--- config.mk ---
export PLATFORM = asap7
export DESIGN_NAME = seg_scan_capture
export DESIGN_NICKNAME = d
export VERILOG_FILES = /design/src/rtl/seg_scan_pkg.sv /design/src/rtl/seg_pattern_decode.sv /design/src/rtl/seg_scan_capture.sv
export SDC_FILE = /design/constraint.sdc
export NUM_CORES = 1
export LEC_CHECK = 0
export BUFFER_PORTS_ARGS = -buffer_cell BUFx2_ASAP7_75t_R
export CELL_PAD_IN_SITES_DETAIL_PLACEMENT = 0
export CELL_PAD_IN_SITES_GLOBAL_PLACEMENT = 1
export CORE_ASPECT_RATIO = 1.2
export CORE_MARGIN = 3
export CORE_UTILIZATION = 30
export CORNER = BC
export DETAILED_ROUTE_END_ITERATION = 8
export GPL_TIMING_DRIVEN = 1
export MAX_ROUTING_LAYER = M5
export PLACE_DENSITY = 0.53
export RECOVER_POWER = 100
export SETUP_SLACK_MARGIN = 5.0
export SLEW_MARGIN = 30
export SYNTH_ARGS = -nofsm -noshare
export SYNTH_HDL_FRONTEND = slang
export SYNTH_SLANG_ARGS = --single-unit
export TNS_END_PERCENT = 10
--- constraint.sdc ---
# times in ps, capacitances in fF
create_clock -name clk -period 680 [get_ports clk]
set_input_delay 136 -clock clk [delete_from_list [all_inputs] [get_ports clk]]
set_output_delay 136 -clock clk [all_outputs]
set_load 1 [all_outputs]
--- src/rtl/seg_scan_pkg.sv ---
// Shared types, segment patterns and code constants for the seven-segment scan capture path.
package seg_scan_pkg;

  localparam int unsigned SEG_W      = 7;
  localparam int unsigned CODE_W     = 4;
  localparam int unsigned NUM_DIGITS = 4;
  localparam int unsigned DIG_IDX_W  = 2;
  localparam int unsigned CNT_W      = 4;
  localparam int unsigned ERRCNT_W   = 8;

  // Active-low segment patterns, bit 6 = a ... bit 0 = g
  localparam logic [SEG_W-1:0] SEG_PAT_0     = 7'b0000001;
  localparam logic [SEG_W-1:0] SEG_PAT_1     = 7'b1001111;
  localparam logic [SEG_W-1:0] SEG_PAT_2     = 7'b0010010;
  localparam logic [SEG_W-1:0] SEG_PAT_3     = 7'b0000110;
  localparam logic [SEG_W-1:0] SEG_PAT_4     = 7'b1001100;
  localparam logic [SEG_W-1:0] SEG_PAT_5     = 7'b0100100;
  localparam logic [SEG_W-1:0] SEG_PAT_6     = 7'b0100000;
  localparam logic [SEG_W-1:0] SEG_PAT_7     = 7'b0001111;
  localparam logic [SEG_W-1:0] SEG_PAT_8     = 7'b0000000;
  localparam logic [SEG_W-1:0] SEG_PAT_9     = 7'b0001100;
  localparam logic [SEG_W-1:0] SEG_PAT_DASH  = 7'b1111110;
  localparam logic [SEG_W-1:0] SEG_PAT_F     = 7'b0111000;
  localparam logic [SEG_W-1:0] SEG_PAT_BLANK = 7'b1111111;

  localparam logic [CODE_W-1:0] CODE_DASH    = 4'd10;
  localparam logic [CODE_W-1:0] CODE_F       = 4'd11;
  localparam logic [CODE_W-1:0] CODE_BLANK   = 4'd12;
  localparam logic [CODE_W-1:0] CODE_ILLEGAL = 4'd15;

  typedef enum logic [1:0] {
    ST_IDLE    = 2'd0,
    ST_FILTER  = 2'd1,
    ST_HELD    = 2'd2,
    ST_COLLIDE = 2'd3
  } state_e;

  typedef enum logic [1:0] {
    AN_BLANK   = 2'd0,
    AN_SINGLE  = 2'd1,
    AN_COLLIDE = 2'd2
  } an_class_e;

  typedef struct packed {
    logic              illegal;
    logic [CODE_W-1:0] code;
  } seg_decode_t;

  // Classify the active-low anode vector as gap, single digit window or collision.
  function automatic an_class_e classify_an(input logic [NUM_DIGITS-1:0] an);
    an_class_e cls;
    case (an)
      4'b1111:                            cls = AN_BLANK;
      4'b0111, 4'b1011, 4'b1101, 4'b1110: cls = AN_SINGLE;
      default:                            cls = AN_COLLIDE;
    endcase
    return cls;
  endfunction

  // Index of the single low anode; only meaningful for an AN_SINGLE vector.
  function automatic logic [DIG_IDX_W-1:0] active_digit(input logic [NUM_DIGITS-1:0] an);
    logic [DIG_IDX_W-1:0] idx;
    case (an)
      4'b0111: idx = DIG_IDX_W'(3);
      4'b1011: idx = DIG_IDX_W'(2);
      4'b1101: idx = DIG_IDX_W'(1);
      default: idx = DIG_IDX_W'(0);
    endcase
    return idx;
  endfunction

endpackage

--- src/rtl/seg_pattern_decode.sv ---
// Combinational seven-segment pattern to character code decoder; unknown patterns map to
// CODE_ILLEGAL with the illegal flag set.
module seg_pattern_decode
  import seg_scan_pkg::*;
(
  input  logic [SEG_W-1:0] seg,
  output seg_decode_t      dec_c
);

  always_comb begin
    dec_c.illegal = 1'b0;
    dec_c.code    = CODE_BLANK;
    case (seg)
      SEG_PAT_0:     dec_c.code = CODE_W'(0);
      SEG_PAT_1:     dec_c.code = CODE_W'(1);
      SEG_PAT_2:     dec_c.code = CODE_W'(2);
      SEG_PAT_3:     dec_c.code = CODE_W'(3);
      SEG_PAT_4:     dec_c.code = CODE_W'(4);
      SEG_PAT_5:     dec_c.code = CODE_W'(5);
      SEG_PAT_6:     dec_c.code = CODE_W'(6);
      SEG_PAT_7:     dec_c.code = CODE_W'(7);
      SEG_PAT_8:     dec_c.code = CODE_W'(8);
      SEG_PAT_9:     dec_c.code = CODE_W'(9);
      SEG_PAT_DASH:  dec_c.code = CODE_DASH;
      SEG_PAT_F:     dec_c.code = CODE_F;
      SEG_PAT_BLANK: dec_c.code = CODE_BLANK;
      default: begin
        dec_c.code    = CODE_ILLEGAL;
        dec_c.illegal = 1'b1;
      end
    endcase
  end

endmodule

--- src/rtl/seg_scan_capture.sv ---
// Receive side of the multiplexed four-digit seven-segment display: debounces each digit
// window, decodes it and publishes complete 3..0 frames. SEG_CAPTURE_ERRCNT_EN adds err_cnt.
module seg_scan_capture
  import seg_scan_pkg::*;
#(
  parameter int unsigned STABLE_CYCLES = 2
) (
  input  logic              clk,
  input  logic              reset,
  input  logic              an3,
  input  logic              an2,
  input  logic              an1,
  input  logic              an0,
  input  logic [SEG_W-1:0]  seg,
  output logic [CODE_W-1:0] char3,
  output logic [CODE_W-1:0] char2,
  output logic [CODE_W-1:0] char1,
  output logic [CODE_W-1:0] char0,
  output logic              frame_valid,
  output logic              seg_err
`ifdef SEG_CAPTURE_ERRCNT_EN
  ,
  output logic [ERRCNT_W-1:0] err_cnt
`endif
);

  localparam int unsigned      SAMPLE_W   = NUM_DIGITS + SEG_W;
  localparam logic [CNT_W-1:0] STABLE_CNT = CNT_W'(STABLE_CYCLES);
  localparam logic [CNT_W-1:0] CNT_MAX    = '1;

  logic [NUM_DIGITS-1:0]             an;
  logic [NUM_DIGITS-1:0]             an_q;
  logic [SAMPLE_W-1:0]               sample;
  logic [SAMPLE_W-1:0]               sample_q;
  logic [CNT_W-1:0]                  cnt_q;
  logic [CNT_W-1:0]                  cnt_nxt_c;
  an_class_e                         an_cls_c;
  logic                              an_changed_c;
  logic [DIG_IDX_W-1:0]              digit_c;
  seg_decode_t                       dec_c;
  state_e                            state_q;
  state_e                            state_d;
  logic                              capture_c;
  logic                              collide_entry_c;
  logic [NUM_DIGITS-1:0]             mask_q;
  logic [NUM_DIGITS-1:0][CODE_W-1:0] shadow_q;
  logic                              frame_pend_q;
  logic                              err_pend_q;

  assign an           = {an3, an2, an1, an0};
  assign sample       = {an, seg};
  assign an_q         = sample_q[SAMPLE_W-1 -: NUM_DIGITS];
  assign an_cls_c     = classify_an(an);
  assign an_changed_c = (an != an_q);
  assign digit_c      = active_digit(an);

  seg_pattern_decode u_decode (
    .seg   (seg),
    .dec_c (dec_c)
  );

  // Stability counter: restarts at 1 on any change of the sampled bus, saturates otherwise.
  always_comb begin
    cnt_nxt_c = CNT_MAX;
    if (sample != sample_q) begin
      cnt_nxt_c = CNT_W'(1);
    end else if (cnt_q != CNT_MAX) begin
      cnt_nxt_c = cnt_q + CNT_W'(1);
    end
  end

  always_ff @(posedge clk or negedge reset) begin
    if (!reset) begin
      state_q <= ST_IDLE;
    end else begin
      state_q <= state_d;
    end
  end

  // A window already held only leaves HELD when the anode vector itself changes.
  always_comb begin
    state_d = state_q;
    case (an_cls_c)
      AN_COLLIDE: state_d = ST_COLLIDE;
      AN_BLANK:   state_d = ST_IDLE;
      default: begin
        if (state_q == ST_HELD && !an_changed_c) begin
          state_d = ST_HELD;
        end else if (cnt_nxt_c == STABLE_CNT) begin
          state_d = ST_HELD;
        end else begin
          state_d = ST_FILTER;
        end
      end
    endcase
  end

  always_comb begin
    capture_c       = 1'b0;
    collide_entry_c = 1'b0;
    if (state_d == ST_COLLIDE && state_q != ST_COLLIDE) begin
      collide_entry_c = 1'b1;
    end
    if (state_d == ST_HELD && (state_q != ST_HELD || an_changed_c)) begin
      capture_c = 1'b1;
    end
  end

  // Capture datapath: shadows, frame mask and one-cycle pending flags for the outputs.
  always_ff @(posedge clk or negedge reset) begin
    if (!reset) begin
      sample_q     <= '1;
      cnt_q        <= '0;
      mask_q       <= '0;
      shadow_q     <= {NUM_DIGITS{CODE_BLANK}};
      frame_pend_q <= 1'b0;
      err_pend_q   <= 1'b0;
    end else begin
      sample_q     <= sample;
      cnt_q        <= cnt_nxt_c;
      frame_pend_q <= 1'b0;
      err_pend_q   <= 1'b0;
      if (collide_entry_c) begin
        mask_q     <= '0;
        err_pend_q <= 1'b1;
      end else if (capture_c) begin
        shadow_q[digit_c] <= dec_c.code;
        err_pend_q        <= dec_c.illegal;
        case (digit_c)
          DIG_IDX_W'(3): mask_q <= 4'b1000;
          DIG_IDX_W'(0): begin
            frame_pend_q <= &mask_q[NUM_DIGITS-1:1];
            mask_q       <= '0;
          end
          default: mask_q[digit_c] <= 1'b1;
        endcase
      end
    end
  end

  always_ff @(posedge clk or negedge reset) begin
    if (!reset) begin
      char3       <= CODE_BLANK;
      char2       <= CODE_BLANK;
      char1       <= CODE_BLANK;
      char0       <= CODE_BLANK;
      frame_valid <= 1'b0;
      seg_err     <= 1'b0;
    end else begin
      frame_valid <= frame_pend_q;
      seg_err     <= err_pend_q;
      if (frame_pend_q) begin
        char3 <= shadow_q[3];
        char2 <= shadow_q[2];
        char1 <= shadow_q[1];
        char0 <= shadow_q[0];
      end
    end
  end

`ifdef SEG_CAPTURE_ERRCNT_EN
  // Saturating count of seg_err pulses.
  always_ff @(posedge clk or negedge reset) begin
    if (!reset) begin
      err_cnt <= '0;
    end else if (seg_err && err_cnt != '1) begin
      err_cnt <= err_cnt + ERRCNT_W'(1);
    end
  end
`endif

endmodule

* Word level (Yosys, flattened, before mapping)
Index checks and enable logic that the tools add are counted.
** Storage, ports and cells
- Logic and storage cells :: 87
- Output and inout bits :: 18
- Flip-flop bits (word level) :: 57
** Operators by class
- Add/sub/neg operators :: 1
- Magnitude comparators :: 2
- Reduce and logical (&&, ||, !) cells :: 14
- Bitwise logic cells :: 2
- Multiplexer cells :: 24
- Eq/ne operators :: 28
** Operators by type and width (number)
- one-hot mux 4 bit (13 select lines) :: 1
- equality test 7 bit (second input constant) :: 4
- equality test 7 x 6 -> 1 bit (second input constant) :: 3
- two-way mux 4 bit :: 5
- bitwise mux 16 bit :: 1
- equality test 4 bit (second input constant) :: 4
- equality test 7 x 4 -> 1 bit (second input constant) :: 2
- OR reduction 13 bit :: 1
- inequality test 11 bit :: 1
- equality test 2 bit (second input constant) :: 5
- two-way mux 1 bit :: 9
- demux 4 bit (select 2 bit) :: 1
- one-hot mux 2 bit (2 select lines) :: 2
- one-hot mux 4 bit (2 select lines) :: 1
- equality test 7 x 1 -> 1 bit (second input constant) :: 1
- equality test 7 x 3 -> 1 bit (second input constant) :: 1
- equality test 7 x 5 -> 1 bit (second input constant) :: 1
- logical NOT 7 bit :: 1
- one-hot mux 2 bit (3 select lines) :: 1
- adder 4 x 1 -> 4 bit (second input constant) :: 1
- equality test 4 x 2 -> 1 bit (second input constant) :: 1
- equality test 4 x 3 -> 1 bit (second input constant) :: 1
- logical AND 1 bit :: 4
- logical NOT 2 bit :: 2
- other kinds (15) :: 17

* Logic depth before layout (Yosys ltp)
Gate-level depths: netlist of the first run.
- Word-level depth :: 12
- Depth in mapped cells :: 9
- Gate-level depth less buffers :: 6

* Cells and area by module
Synthesis of the first run repeated with hierarchy kept, for this count alone.
** Unflattened totals
- Cells, all modules :: 317
- Area, all modules :: 46.685 um^2
** By module, submodules not included
- seg_scan_capture :: instances 1, area an instance 41.684 um^2, cells each 265, seq. area each 21.228 um^2
- seg_pattern_decode :: instances 1, area an instance 5.001 um^2, cells each 52, seq. area each 0.000 um^2

* Worst setup path before layout of the first run
OpenSTA, ideal clock, no wires.
- Path kind :: in2reg
- From :: input seg[5]
- To :: register shadow_q[12] (netlist name)
- Setup time :: 14.7 ps
- Setup slack :: 365.6 ps
- Required time :: 665.3 ps
- Arrival :: 299.8 ps
- Stages :: 8
- Cells stage by stage :: BUFx6f -> XNOR2x1 -> OR5x1 -> OR4x2 -> OR4x1 -> BUFx6f -> NAND2x1 -> OA21x2
** On the way
- Cells in the longest elaborated chain, start to end :: 11
- Elaborated cells between the ends (all ways) :: 29
- Classes of those cells :: eq/ne: 16; mux: 8; bitwise: 1; reduce/logical: 4
** RTL lines
- start: declaration :: RTL line seg_scan_capture.sv:14 : input logic [SEG_W-1:0] seg,
- inequality test 11 bit * :: RTL line seg_scan_capture.sv:65 : if (sample != sample_q) begin
- two-way mux 4 bit * :: RTL line seg_scan_capture.sv:65
- named net cnt_nxt_c[0] :: RTL line seg_scan_capture.sv:36 : logic [CNT_W-1:0] cnt_nxt_c;
- equality test 4 x 2 -> 1 bit * :: RTL line seg_scan_capture.sv:89 : end else if (cnt_nxt_c == STABLE_CNT) begin
- two-way mux 2 bit * :: RTL line seg_scan_capture.sv:89
- two-way mux 2 bit * :: RTL line seg_scan_capture.sv:87 : if (state_q == ST_HELD && !an_changed_c) begin
- one-hot mux 2 bit (2 select lines) * :: RTL line seg_scan_capture.sv:83 : case (an_cls_c)
- equality test 2 bit :: RTL line seg_scan_capture.sv:101 : if (state_d == ST_COLLIDE && state_q != ST_COLLIDE) begin
- logical AND 1 bit :: RTL line seg_scan_capture.sv:101
- two-way mux 1 bit :: RTL line seg_scan_capture.sv:101
- inverter 1 bit (no source line)
- AND reduction 2 bit (no source line) *
- end signal: assignment :: RTL line seg_scan_capture.sv:115 : shadow_q <= {NUM_DIGITS{CODE_BLANK}};
- end signal: indexed assignment :: RTL line seg_scan_capture.sv:127 : shadow_q[digit_c] <= dec_c.code;
- end: declaration :: RTL line seg_scan_capture.sv:46 : logic [NUM_DIGITS-1:0][CODE_W-1:0] shadow_q;
The timed path passes the listed nets; every way through them passes the cells marked *.
A chain may end at the register's enable or synchronous reset.

* Final worst setup path of the first run
- From :: input an0
- To :: register shadow_q[0] (netlist name)
** On the way
- Cells in the longest elaborated chain, start to end :: 11
- Elaborated cells between the ends (all ways) :: 34
- Classes of those cells :: order compare: 2; eq/ne: 11; mux: 11; bitwise: 1; reduce/logical: 9
** RTL lines
- start: declaration :: RTL line seg_scan_capture.sv:13 : input logic an0,
- inequality test 11 bit * :: RTL line seg_scan_capture.sv:65
- two-way mux 4 bit * :: RTL line seg_scan_capture.sv:65
- named net cnt_nxt_c[0] :: RTL line seg_scan_capture.sv:36
- equality test 4 x 2 -> 1 bit * :: RTL line seg_scan_capture.sv:89
- two-way mux 2 bit * :: RTL line seg_scan_capture.sv:89
- two-way mux 2 bit * :: RTL line seg_scan_capture.sv:87
- one-hot mux 2 bit (2 select lines) * :: RTL line seg_scan_capture.sv:83
- equality test 2 bit :: RTL line seg_scan_capture.sv:101
- logical AND 1 bit :: RTL line seg_scan_capture.sv:101
- two-way mux 1 bit :: RTL line seg_scan_capture.sv:101
- inverter 1 bit (no source line)
- AND reduction 2 bit (no source line) *
Marks and branches as above.

==> out/metrics.csv, run 1 <==
stage,metric,value,unit
finish,final_area,50.5,µm²
drt,avgViaCountPerCell,5.60,
drt,num_vias,2664,
drt,drtIter0Drc,67,
worst_hold_path,min_path_type,reg2reg,
worst_setup_path,path_buf_inv,1,
worst_setup_path,required,712,ps
clock_network,cts.repair.resized,0,
timing,rsz0062_at_grt,false,
logic_synthesis,ys_seq_area_share,48.3,%
logic_synthesis,yosys_warnings,1,
clock_network,numClockSinks,56,
die,ios,31,
die,core_area,143,µm²
drt,drt_wl_total,810,µm
timing,skew,3.72,ps
drt,wl_m2,326,µm
clock_network,cts.reportedPaths.clkPinSlew,23,ps
placement,postPlaceCellArea,49.6,µm²
clock_network,clockRootBuffer,BUFx4,
drt,routed.top_layer,M5,
power_and_ir_drop,p_per_area,3910,nW/µm²
timing,max_slew_margin,58.6,%
flow_run,max_cap_viol_count,0,
drt,detail-route-antenna-nets,0,
worst_setup_path,cpPeakStageDelay,44,ps
worst_setup_path,worstSetupStartpointType,primary input,
worst_setup_path,cp_slowest_cell,OR4x1,
worst_setup_path,path_cells,BUFx2 -> XNOR2x1 -> OR5x1 -> OR4x2 -> OR4x1 -> NAND2x1 -> OA21x2,
timing,slew_violations,0,
finish,num_antenna_cells,0,
drt,wire_per_inst,1.70,µm
timing,setup_viol,0,
grt,gr-total-overflow,0,
timing,period_minus_slack,297,ps
clock_network,cts_made_buffers,5,
timing,period_share,43.6,%
worst_setup_path,cp-end-kind,register,
drt,wl_m4,65,µm
drt,drc,0,
timing,hold_viol,0,
logic_synthesis,synth.distinct_cells,32,
clock_network,postCtsSetupBuffers,0,
grt,grt_pass1_vias,2448,
clock_network,cts_tree,built,
logic_synthesis,synth.avg_cell_area,0.146,µm²
worst_setup_path,worstPathMaxFanout,8,
worst_setup_path,reg2reg_slack,448,ps
drt,dr.pass1.iters,2,
timing,finalSetupTns,0,ps
finish,final_net_count,392,
finish,fill_cells,732,
power_and_ir_drop,ir_worst_vdd,1.28,mV
logic_synthesis,synth_seq_cells,56,
drt,wl_m3,387,µm
grt,grt_max_degree,57,
placement,dp_hpwl,629,µm
placement,port_buffers,30,
worst_setup_path,path_class,in2reg,
grt,grt_usage,3.98,%
worst_setup_path,crit_arrival,329,ps
die,rows,48,
logic_synthesis,netlist_instances,302,
timing,clock.fmax,3.37,GHz
status,outcome,completed,
clock_network,cts_hold_buf,0,
clock_network,h-tree-depth,2,
worst_setup_path,critPathTopFamily,simple AND/OR/NAND/NOR gates,
die,dieArea,328,µm²
clock_network,clk_latency,46,ps
grt,grt_pass1_wl,1.30,mm
clock_network,cts_max_path_buffers,2,
finish,drive_above_1_share,24.5,%
die,initial_utilization,30.8,%
finish,final_util,35.4,%
power_and_ir_drop,p_leak,25.1,nW
die,die_h,19.3,µm
timing,worstMarginPinSlew,132,ps
placement,gp_congestion,0.545,
die,die_x,17.0,µm
finish,syn2layout_area_growth,14.9,%
logic_synthesis,synth_area,43.9,µm²
[area by class of cell]
cell class                 instances  area [µm²]  area share (%)
clock inverter                     2       0.190           0.376
tap                               96        2.80            5.55
clock buffer                       6       0.583            1.16
sequential                        56        21.2            42.1
inverter                          47        2.06            4.07
timing repair buffer              32        2.33            4.62
tie                               56        2.45            4.85
multi-input combinational        181        18.8            37.3
[state kept, by name, summed over array words and instances (netlist names), 2 cells and up]
signal / flops
shadow_q: 16
sample_q: 11
char0: 4
mask_q: 3
char2: 4
char1: 4
char3: 4
cnt_q: 4
state_q: 2
[final timing paths]
check / start / to / cells after the start
worst max-delay path: an0 / shadow_q[0]$_DFFE_PN0P_ / 7
worst min-delay path: err_pend_q$_DFF_PN0_ / seg_err$_DFF_PN0_ / 1
worst max register to register: sample_q[7]$_DFF_PN1_ / shadow_q[0]$_DFFE_PN0P_ / 6
worst min register to register: err_pend_q$_DFF_PN0_ / seg_err$_DFF_PN0_ / 1
max in group asynchronous: reset / sample_q[5]$_DFF_PN1_ / 3
min in group asynchronous: reset / char2[0]$_DFFE_PN0P_ / 1
[stage by stage]
stage | setup slack [ps] | power, mW | std cells | hold WS [ps]
global placement | 339 | 0.137 | 466 | 31.2
detailed placement | 336 | 0.137 | 466 | 31.6
floorplan | 366 | 0.131 | 357 | 30.8
CTS | 384 | 0.200 | 474 | 29.5
finish | 383 | 0.198 | 476 | 28.6
global route | 377 | 0.206 | 476 | 29.9
[per-layer routing]
metal	vias to the layer above	track usage (%)
M7	-	-
M6	0	-
M5	0	1.10
M4	21	1.31
M3	81	5.76
M2	1482	6.77
M1	1080	-
[worst register-to-register path: stages, from the launching register on]
cell,delay [ps]
DFFASRHQNx1,47
XNOR2x1,23
OR5x1,40
OR4x2,34
OR4x1,44
NAND2x1,16
OA21x2,17
[cell usage in the layout, fill, tap and decap left out]
master and n:
AND4x1 9, INVx1 47, OAI21x1 5, AO211x2 1
NOR2x1 9, MAJx2 1, INVx5 1, AND2x2 2
OA21x2 31, TIEHIx1 56, NOR3x1 3, XNOR2x2 5
AND3x1 8, XNOR2x1 8, BUFx2 33, AO22x1 1
OA211x2 3, OR4x2 1, AOI21x1 7, BUFx4 5
INVx4 1, AOI211x1 1, OR5x1 5, AO32x1 1
AND5x1 1, OR4x1 8, OR2x2 7, AO21x1 16
NAND2x1 36, AO21x2 2, OR3x1 10, DFFASRHQNx1 56
[synth_stat cells]
master       count  area [µm²]
DFFASRHQNx1     56        21.2
INVx1           47        2.06
NAND2x1         36        3.15
OA21x2          31        3.16
AO21x1          16        1.40
OR3x1           10       0.875
AND4x1           9       0.919
NOR2x1           9       0.787
AND3x1           8       0.700
OR4x1            8       0.816
XNOR2x1          8        1.40
AOI21x1          7       0.816
OR2x2            7       0.612
BUFx3            5       0.437
OAI21x1          5       0.583
OR5x1            5       0.583
XNOR2x2          5       0.802
BUFx2            4       0.292
BUFx4f           4       0.467
BUFx6f           4       0.583
NOR3x1           3       0.481
OA211x2          3       0.350
AND2x2           2       0.175
AO21x2           2       0.204
AND5x1           1       0.117
AO211x2          1       0.233
AO22x1           1       0.131
AO32x1           1       0.117
AOI211x1         1       0.175
MAJx2            1       0.131
OR4x2            1       0.117
TIEHIx1          1      0.0437
[power by group]
| part | switching [mW] | internal, mW | total [mW] |
|---|---|---|---|
| clock network | 0.0414 | 0.0220 | 0.0633 |
| logic | 0.0218 | 0.0148 | 0.0367 |
| registers | 0.00300 | 0.0945 | 0.0975 |
[kinds of logic after synthesis]
kind of cell | count (synthesis) | synth area share, %
AO/OA/AOI/OAI | 68 | 16.3
XOR/XNOR | 13 | 5.01
adder cells (fa/ha/maj) | 1 | 0.299
buffers and inverters | 64 | 8.73
flip-flops | 56 | 48.3
other | 1 | 0.0995
AND/OR/NAND/NOR | 99 | 21.2
No activity file was read; power rests on OpenSTA's default activity.
==> inputs of run 2 (changes only) <==
Settings changed: PLACE_DENSITY 0.53 to 0.55.
Clock period 680 ps to 260 ps, I/O delays scaled along.
==> out/metrics.csv, run 2 (synthesis gave the netlist of run 1 again) <==
stage,metric,value,unit
status,outcome,completed,
power_and_ir_drop,ir_worst_vdd,3.99,mV
grt,gr-total-overflow,0,
worst_setup_path,r2r-end,shadow_q[2]$_DFFE_PN1P_,
timing,slew_violations,0,
clock_network,cts.repair.resized,0,
placement,dp_hpwl,674,µm
timing,hold_viol,0,
finish,top_register,shadow_q,
worst_setup_path,path_buf_inv,0,
timing,period_minus_slack,230,ps
worst_setup_path,reg2reg_slack,30,ps
drt,drtIter0Drc,39,
timing,worstMarginPinSlew,125,ps
power_and_ir_drop,p_switching,0.174,mW
power_and_ir_drop,power.internal,0.348,mW
finish,syn2layout_area_growth,17.5,%
die,core_area,143,µm²
worst_setup_path,worstRegToRegCells,6,
drt,dr.pass1.iters,3,
drt,avgViaCountPerCell,5.61,
worst_setup_path,path_cells,XNOR2x1 -> OR5x1 -> OR4x2 -> OR4x1 -> NAND2x1 -> OA21x2,
clock_network,clockRootBuffer,BUFx4,
worst_hold_path,hp-start,seg[1],
power_and_ir_drop,pwr-share-seq,48.9,%
finish,final_cells,491,
placement,dp_slack,11.6,ps
die,dieArea,328,µm²
drt,drt_wl_total,819,µm
worst_setup_path,cpPeakStageDelay,47,ps
finish,final_net_count,407,
power_and_ir_drop,p_clk_share,31.6,%
clock_network,cts_tree,built,
grt,grt_pass1_wl,1.33,mm
drt,num_vias,2756,
finish,largest_register_ffs,16,
clock_network,cts.reportedPaths.clkPinSlew,24,ps
worst_setup_path,critPathTopFamily,simple AND/OR/NAND/NOR gates,
die,initial_utilization,30.8,%
worst_setup_path,required,292,ps
clock_network,numClockSinks,56,
timing,period_share,88.5,%
worst_setup_path,worstSetupStartpointType,register,
drt,detail-route-antenna-nets,0,
clock_network,cts_max_path_buffers,2,
placement,numPlacedInstances,483,
power_and_ir_drop,combPwrFrac,19.5,%
finish,drive_above_1_share,27.3,%
die,ios,31,
worst_setup_path,cp-end-kind,register,
die,die_x,17.0,µm
drt,drc,0,
worst_setup_path,worstPathMaxFanout,8,
clock_network,h-tree-depth,2,
timing,setup_slack,29.9,ps
die,die_h,19.3,µm
flow_run,max_cap_viol_count,0,
power_and_ir_drop,p_leak,26.0,nW
timing,skew,4.15,ps
drt,wire_per_inst,1.67,µm
placement,postPlaceCellArea,51.2,µm²
clock_network,cts_made_buffers,5,
timing,setup_viol,0,
worst_setup_path,r2r_start,sample_q[7]$_DFF_PN1_,
worst_setup_path,cp_slowest_cell,DFFASRHQNx1,
grt,grt_pass1_vias,2589,
clock_network,cts_hold_buf,0,
finish,mostFrequentLayoutCells,"56 x DFFASRHQNx1, 56 x TIEHIx1, 47 x INVx1",
worst_hold_path,worstHoldPathCells,1,
worst_setup_path,crit_arrival,262,ps
grt,grt_max_degree,22,
die,rows,48,
clock_network,clk_latency,46,ps
worst_setup_path,path_class,reg2reg,
timing,finalSetupTns,0,ps
finish,final_area,51.6,µm²
clock_network,postCtsSetupBuffers,0,
timing,clock.fmax,4.35,GHz
finish,num_antenna_cells,0,
worst_hold_path,min_to,sample_q[1]$_DFF_PN1_,
timing,rsz0062_at_grt,false,
grt,grt_usage,4.08,%
finish,reg_top3,"shadow_q x16, sample_q x11",
timing,max_slew_margin,60.9,%
placement,port_buffers,30,
power_and_ir_drop,swShare,33.3,%
worst_hold_path,min_path_type,in2reg,
power_and_ir_drop,p_per_area,10100,nW/µm²
placement,gp_congestion,0.550,
==> run 2: cell count changes in the layout (fill, tap and decap cells not counted) <==
cell	previous run	this run
BUFx2	33	43
BUFx3	0	5
==> run 2: stage by stage <==
step,hold slack [ps],util [%],power (mW)
after floorplan,26.2,-,0.344
after global placement,31.1,35.8,0.368
after detailed placement,31.5,35.8,0.368
after CTS,5.67,36.4,0.532
after global routing,3.93,36.2,0.543
final,7.11,36.2,0.522
==> run 2: cell type report <==
| type | instances | area, µm² |
|---|---|---|
| inverter | 47 | 2.06 |
| clock buffer | 6 | 0.583 |
| timing repair buffer | 47 | 3.50 |
| sequential | 56 | 21.2 |
| tie | 56 | 2.45 |
| fill | 746 | 91.1 |
| clock inverter | 2 | 0.190 |
| multi-input combinational | 181 | 18.8 |
| tap | 96 | 2.80 |
==> run 2: worst max path at each step <==
| stage | cells after the start | end | slack [ps] | from |
|---|---|---|---|---|
| 2_1_floorplan | 8 | shadow_q[12]$_DFFE_PN0P_ | 30 | seg[5] |
| 3_3_place_gp | 7 | shadow_q[1]$_DFFE_PN0P_ | 13 | seg[0] |
| 3_5_place_dp | 7 | shadow_q[0]$_DFFE_PN0P_ | 12 | seg[0] |
| 5_1_grt | 6 | shadow_q[1]$_DFFE_PN0P_ | 23 | sample_q[7]$_DFF_PN1_ |
| 4_1_cts | 6 | shadow_q[0]$_DFFE_PN0P_ | 31 | sample_q[7]$_DFF_PN1_ |
| 6_report | 6 | shadow_q[2]$_DFFE_PN1P_ | 30 | sample_q[7]$_DFF_PN1_ |
==> run 2: power by group through the flow <==
stage	registers (mW)	clock network (mW)	logic, mW
6_report	0.255	0.165	0.102
5_1_grt	0.256	0.178	0.109
4_1_cts	0.255	0.172	0.105
3_5_place_dp	0.263	0	0.105
3_3_place_gp	0.263	0	0.105
2_1_floorplan	0.262	0	0.0816
==> run 2: per-layer routing <==
metal	routed length, µm	vias to the layer above	GRT usage, %
M7	0	-	-
M6	0	0	-
M5	32	0	1.05
M4	63	19	1.27
M3	411	96	6.33
M2	311	1535	6.59
M1	-	1106	-
==> inputs of run 3 (changes only) <==
Settings changed: PLACE_DENSITY 0.55 to 0.53.
Clock period 260 ps to 250 ps, I/O delays scaled along.
==> out/metrics.csv, run 3 (synthesis gave the netlist of run 1 again) <==
stage,metric,value,unit
timing,slew_violations,0,
clock_network,cts_hold_buf,0,
die,initial_utilization,30.8,%
worst_setup_path,worstPathMaxFanout,8,
finish,multiInputGateArea,18.8,µm²
grt,grt_usage,4.28,%
worst_setup_path,cp-end-kind,register,
worst_setup_path,r2r_start,sample_q[7]$_DFF_PN1_,
clock_network,clk_latency,45,ps
clock_network,numClockSinks,56,
clock_network,cts_max_path_buffers,2,
worst_hold_path,worstHoldPathCells,1,
worst_setup_path,required,281,ps
drt,avgViaCountPerCell,5.58,
timing,rsz0062_at_grt,false,
drt,num_vias,2758,
power_and_ir_drop,total_power,0.534,mW
finish,syn2layout_area_growth,18.1,%
power_and_ir_drop,p_per_area,10300,nW/µm²
timing,clock.fmax,4.37,GHz
worst_setup_path,worstRegToRegCells,6,
worst_setup_path,crit_arrival,260,ps
power_and_ir_drop,ir_worst_vdd,3.48,mV
grt,gr-total-overflow,0,
grt,grt_max_degree,30,
worst_setup_path,path_class,reg2reg,
grt,grt_pass1_wl,1.39,mm
finish,top_register,shadow_q,
timing,hold_ws,5.56,ps
timing,setup_viol,0,
worst_hold_path,min_path_type,in2reg,
finish,largest_register_ffs,16,
worst_hold_path,min_to,sample_q[1]$_DFF_PN1_,
worst_setup_path,reg2reg_slack,21,ps
timing,skew,3.42,ps
die,die_h,19.3,µm
drt,wire_per_inst,1.73,µm
timing,period_minus_slack,229,ps
die,ios,31,
clock_network,h-tree-depth,2,
placement,dp_hpwl,690,µm
clock_network,postCtsSetupBuffers,0,
finish,num_antenna_cells,0,
timing,worstMarginPinSlew,128,ps
finish,reg_top3,"shadow_q x16, sample_q x11",
power_and_ir_drop,p_leak,26.3,nW
clock_network,cts.repair.resized,0,
placement,gp_congestion,0.565,
die,rows,48,
finish,drive_above_1_share,27.9,%
drt,drtIter0Drc,65,
flow_run,max_cap_viol_count,0,
worst_setup_path,r2r-end,shadow_q[14]$_DFFE_PN1P_,
clock_network,cts.reportedPaths.clkPinSlew,23,ps
finish,mostFrequentLayoutCells,"56 x DFFASRHQNx1, 56 x TIEHIx1, 47 x INVx1",
finish,final_net_count,411,
drt,detail-route-antenna-nets,0,
placement,port_buffers,30,
die,dieArea,328,µm²
die,die_x,17.0,µm
status,outcome,completed,
die,core_area,143,µm²
timing,hold_viol,0,
drt,drt_wl_total,857,µm
clock_network,cts_tree,built,
timing,max_slew_margin,60.0,%
timing,finalSetupTns,0,ps
finish,fill_cells,749,
timing,period_share,91.5,%
worst_hold_path,hp-start,seg[1],
clock_network,cts_made_buffers,5,
drt,drc,0,
drt,dr.pass1.iters,2,
grt,grt_pass1_vias,2656,
worst_setup_path,worstSetupStartpointType,register,
finish,regArea,21.2,µm²
clock_network,clockRootBuffer,BUFx4,
## run 3: cell count changes in the layout (fill, tap and decap cells not counted)
cell	before	now
BUFx3	5	8
INVx3	0	2
BUFx2	43	42
BUFx4	5	6
INVx4	1	0
INVx5	1	0
## run 3: area by class of cell
type	instances	area share, %
Timing Repair Buffer	51	7.45
Tap cell	96	5.39
Clock buffer	5	0.983
Inverter	47	3.96
Clock inverter	2	0.281
Tie cell	56	4.72
Multi-Input combinational cell	181	36.3
Sequential cell	56	40.9
## run 3: routing by layer
| metal | wire length, µm | share of wire [%] | track usage [%] |
|---|---|---|---|
| M7 | 0 | 0 | - |
| M6 | 0 | 0 | - |
| M5 | 32 | 3.7 | 1.09 |
| M4 | 55 | 6.4 | 1.18 |
| M3 | 425 | 50 | 6.49 |
| M2 | 345 | 40 | 7.25 |
## run 3: stage by stage
| stage | instances | area [µm²] | setup WS [ps] | util [%] |
|---|---|---|---|---|
| floorplan | 357 | 46.3 | 21.6 | - |
| global placement | 487 | 51.5 | 4.74 | 36.1 |
| detailed placement | 487 | 51.5 | 2.49 | 36.1 |
| CTS | 494 | 52.2 | 22.4 | 36.5 |
| global route | 494 | 51.9 | 13.7 | 36.3 |
| finish | 494 | 51.9 | 21.4 | 36.3 |
## run 3: where the power goes
group          internal [mW]  switching [mW]
registers              0.257         0.00829
clock network         0.0531           0.107
logic                 0.0466          0.0613
## run 3: worst max-delay path: stages, from the launching register on
cell	delay, ps
DFFASRHQNx1	46
XNOR2x1	20
OR5x1	39
OR4x2	33
OR4x1	44
NAND2x1	14
OA21x2	17
## run 3: how the worst max path moves through the flow
stage	depth (start not counted)	slack (ps)	from	end
finish	6	21	sample_q[7]$_DFF_PN1_	shadow_q[14]$_DFFE_PN1P_
global route	6	14	sample_q[7]$_DFF_PN1_	shadow_q[13]$_DFFE_PN0P_
CTS	6	22	sample_q[7]$_DFF_PN1_	shadow_q[14]$_DFFE_PN1P_
detailed placement	7	2	an3	shadow_q[13]$_DFFE_PN0P_
global placement	7	5	an3	shadow_q[13]$_DFFE_PN0P_
floorplan	8	22	seg[5]	shadow_q[12]$_DFFE_PN0P_
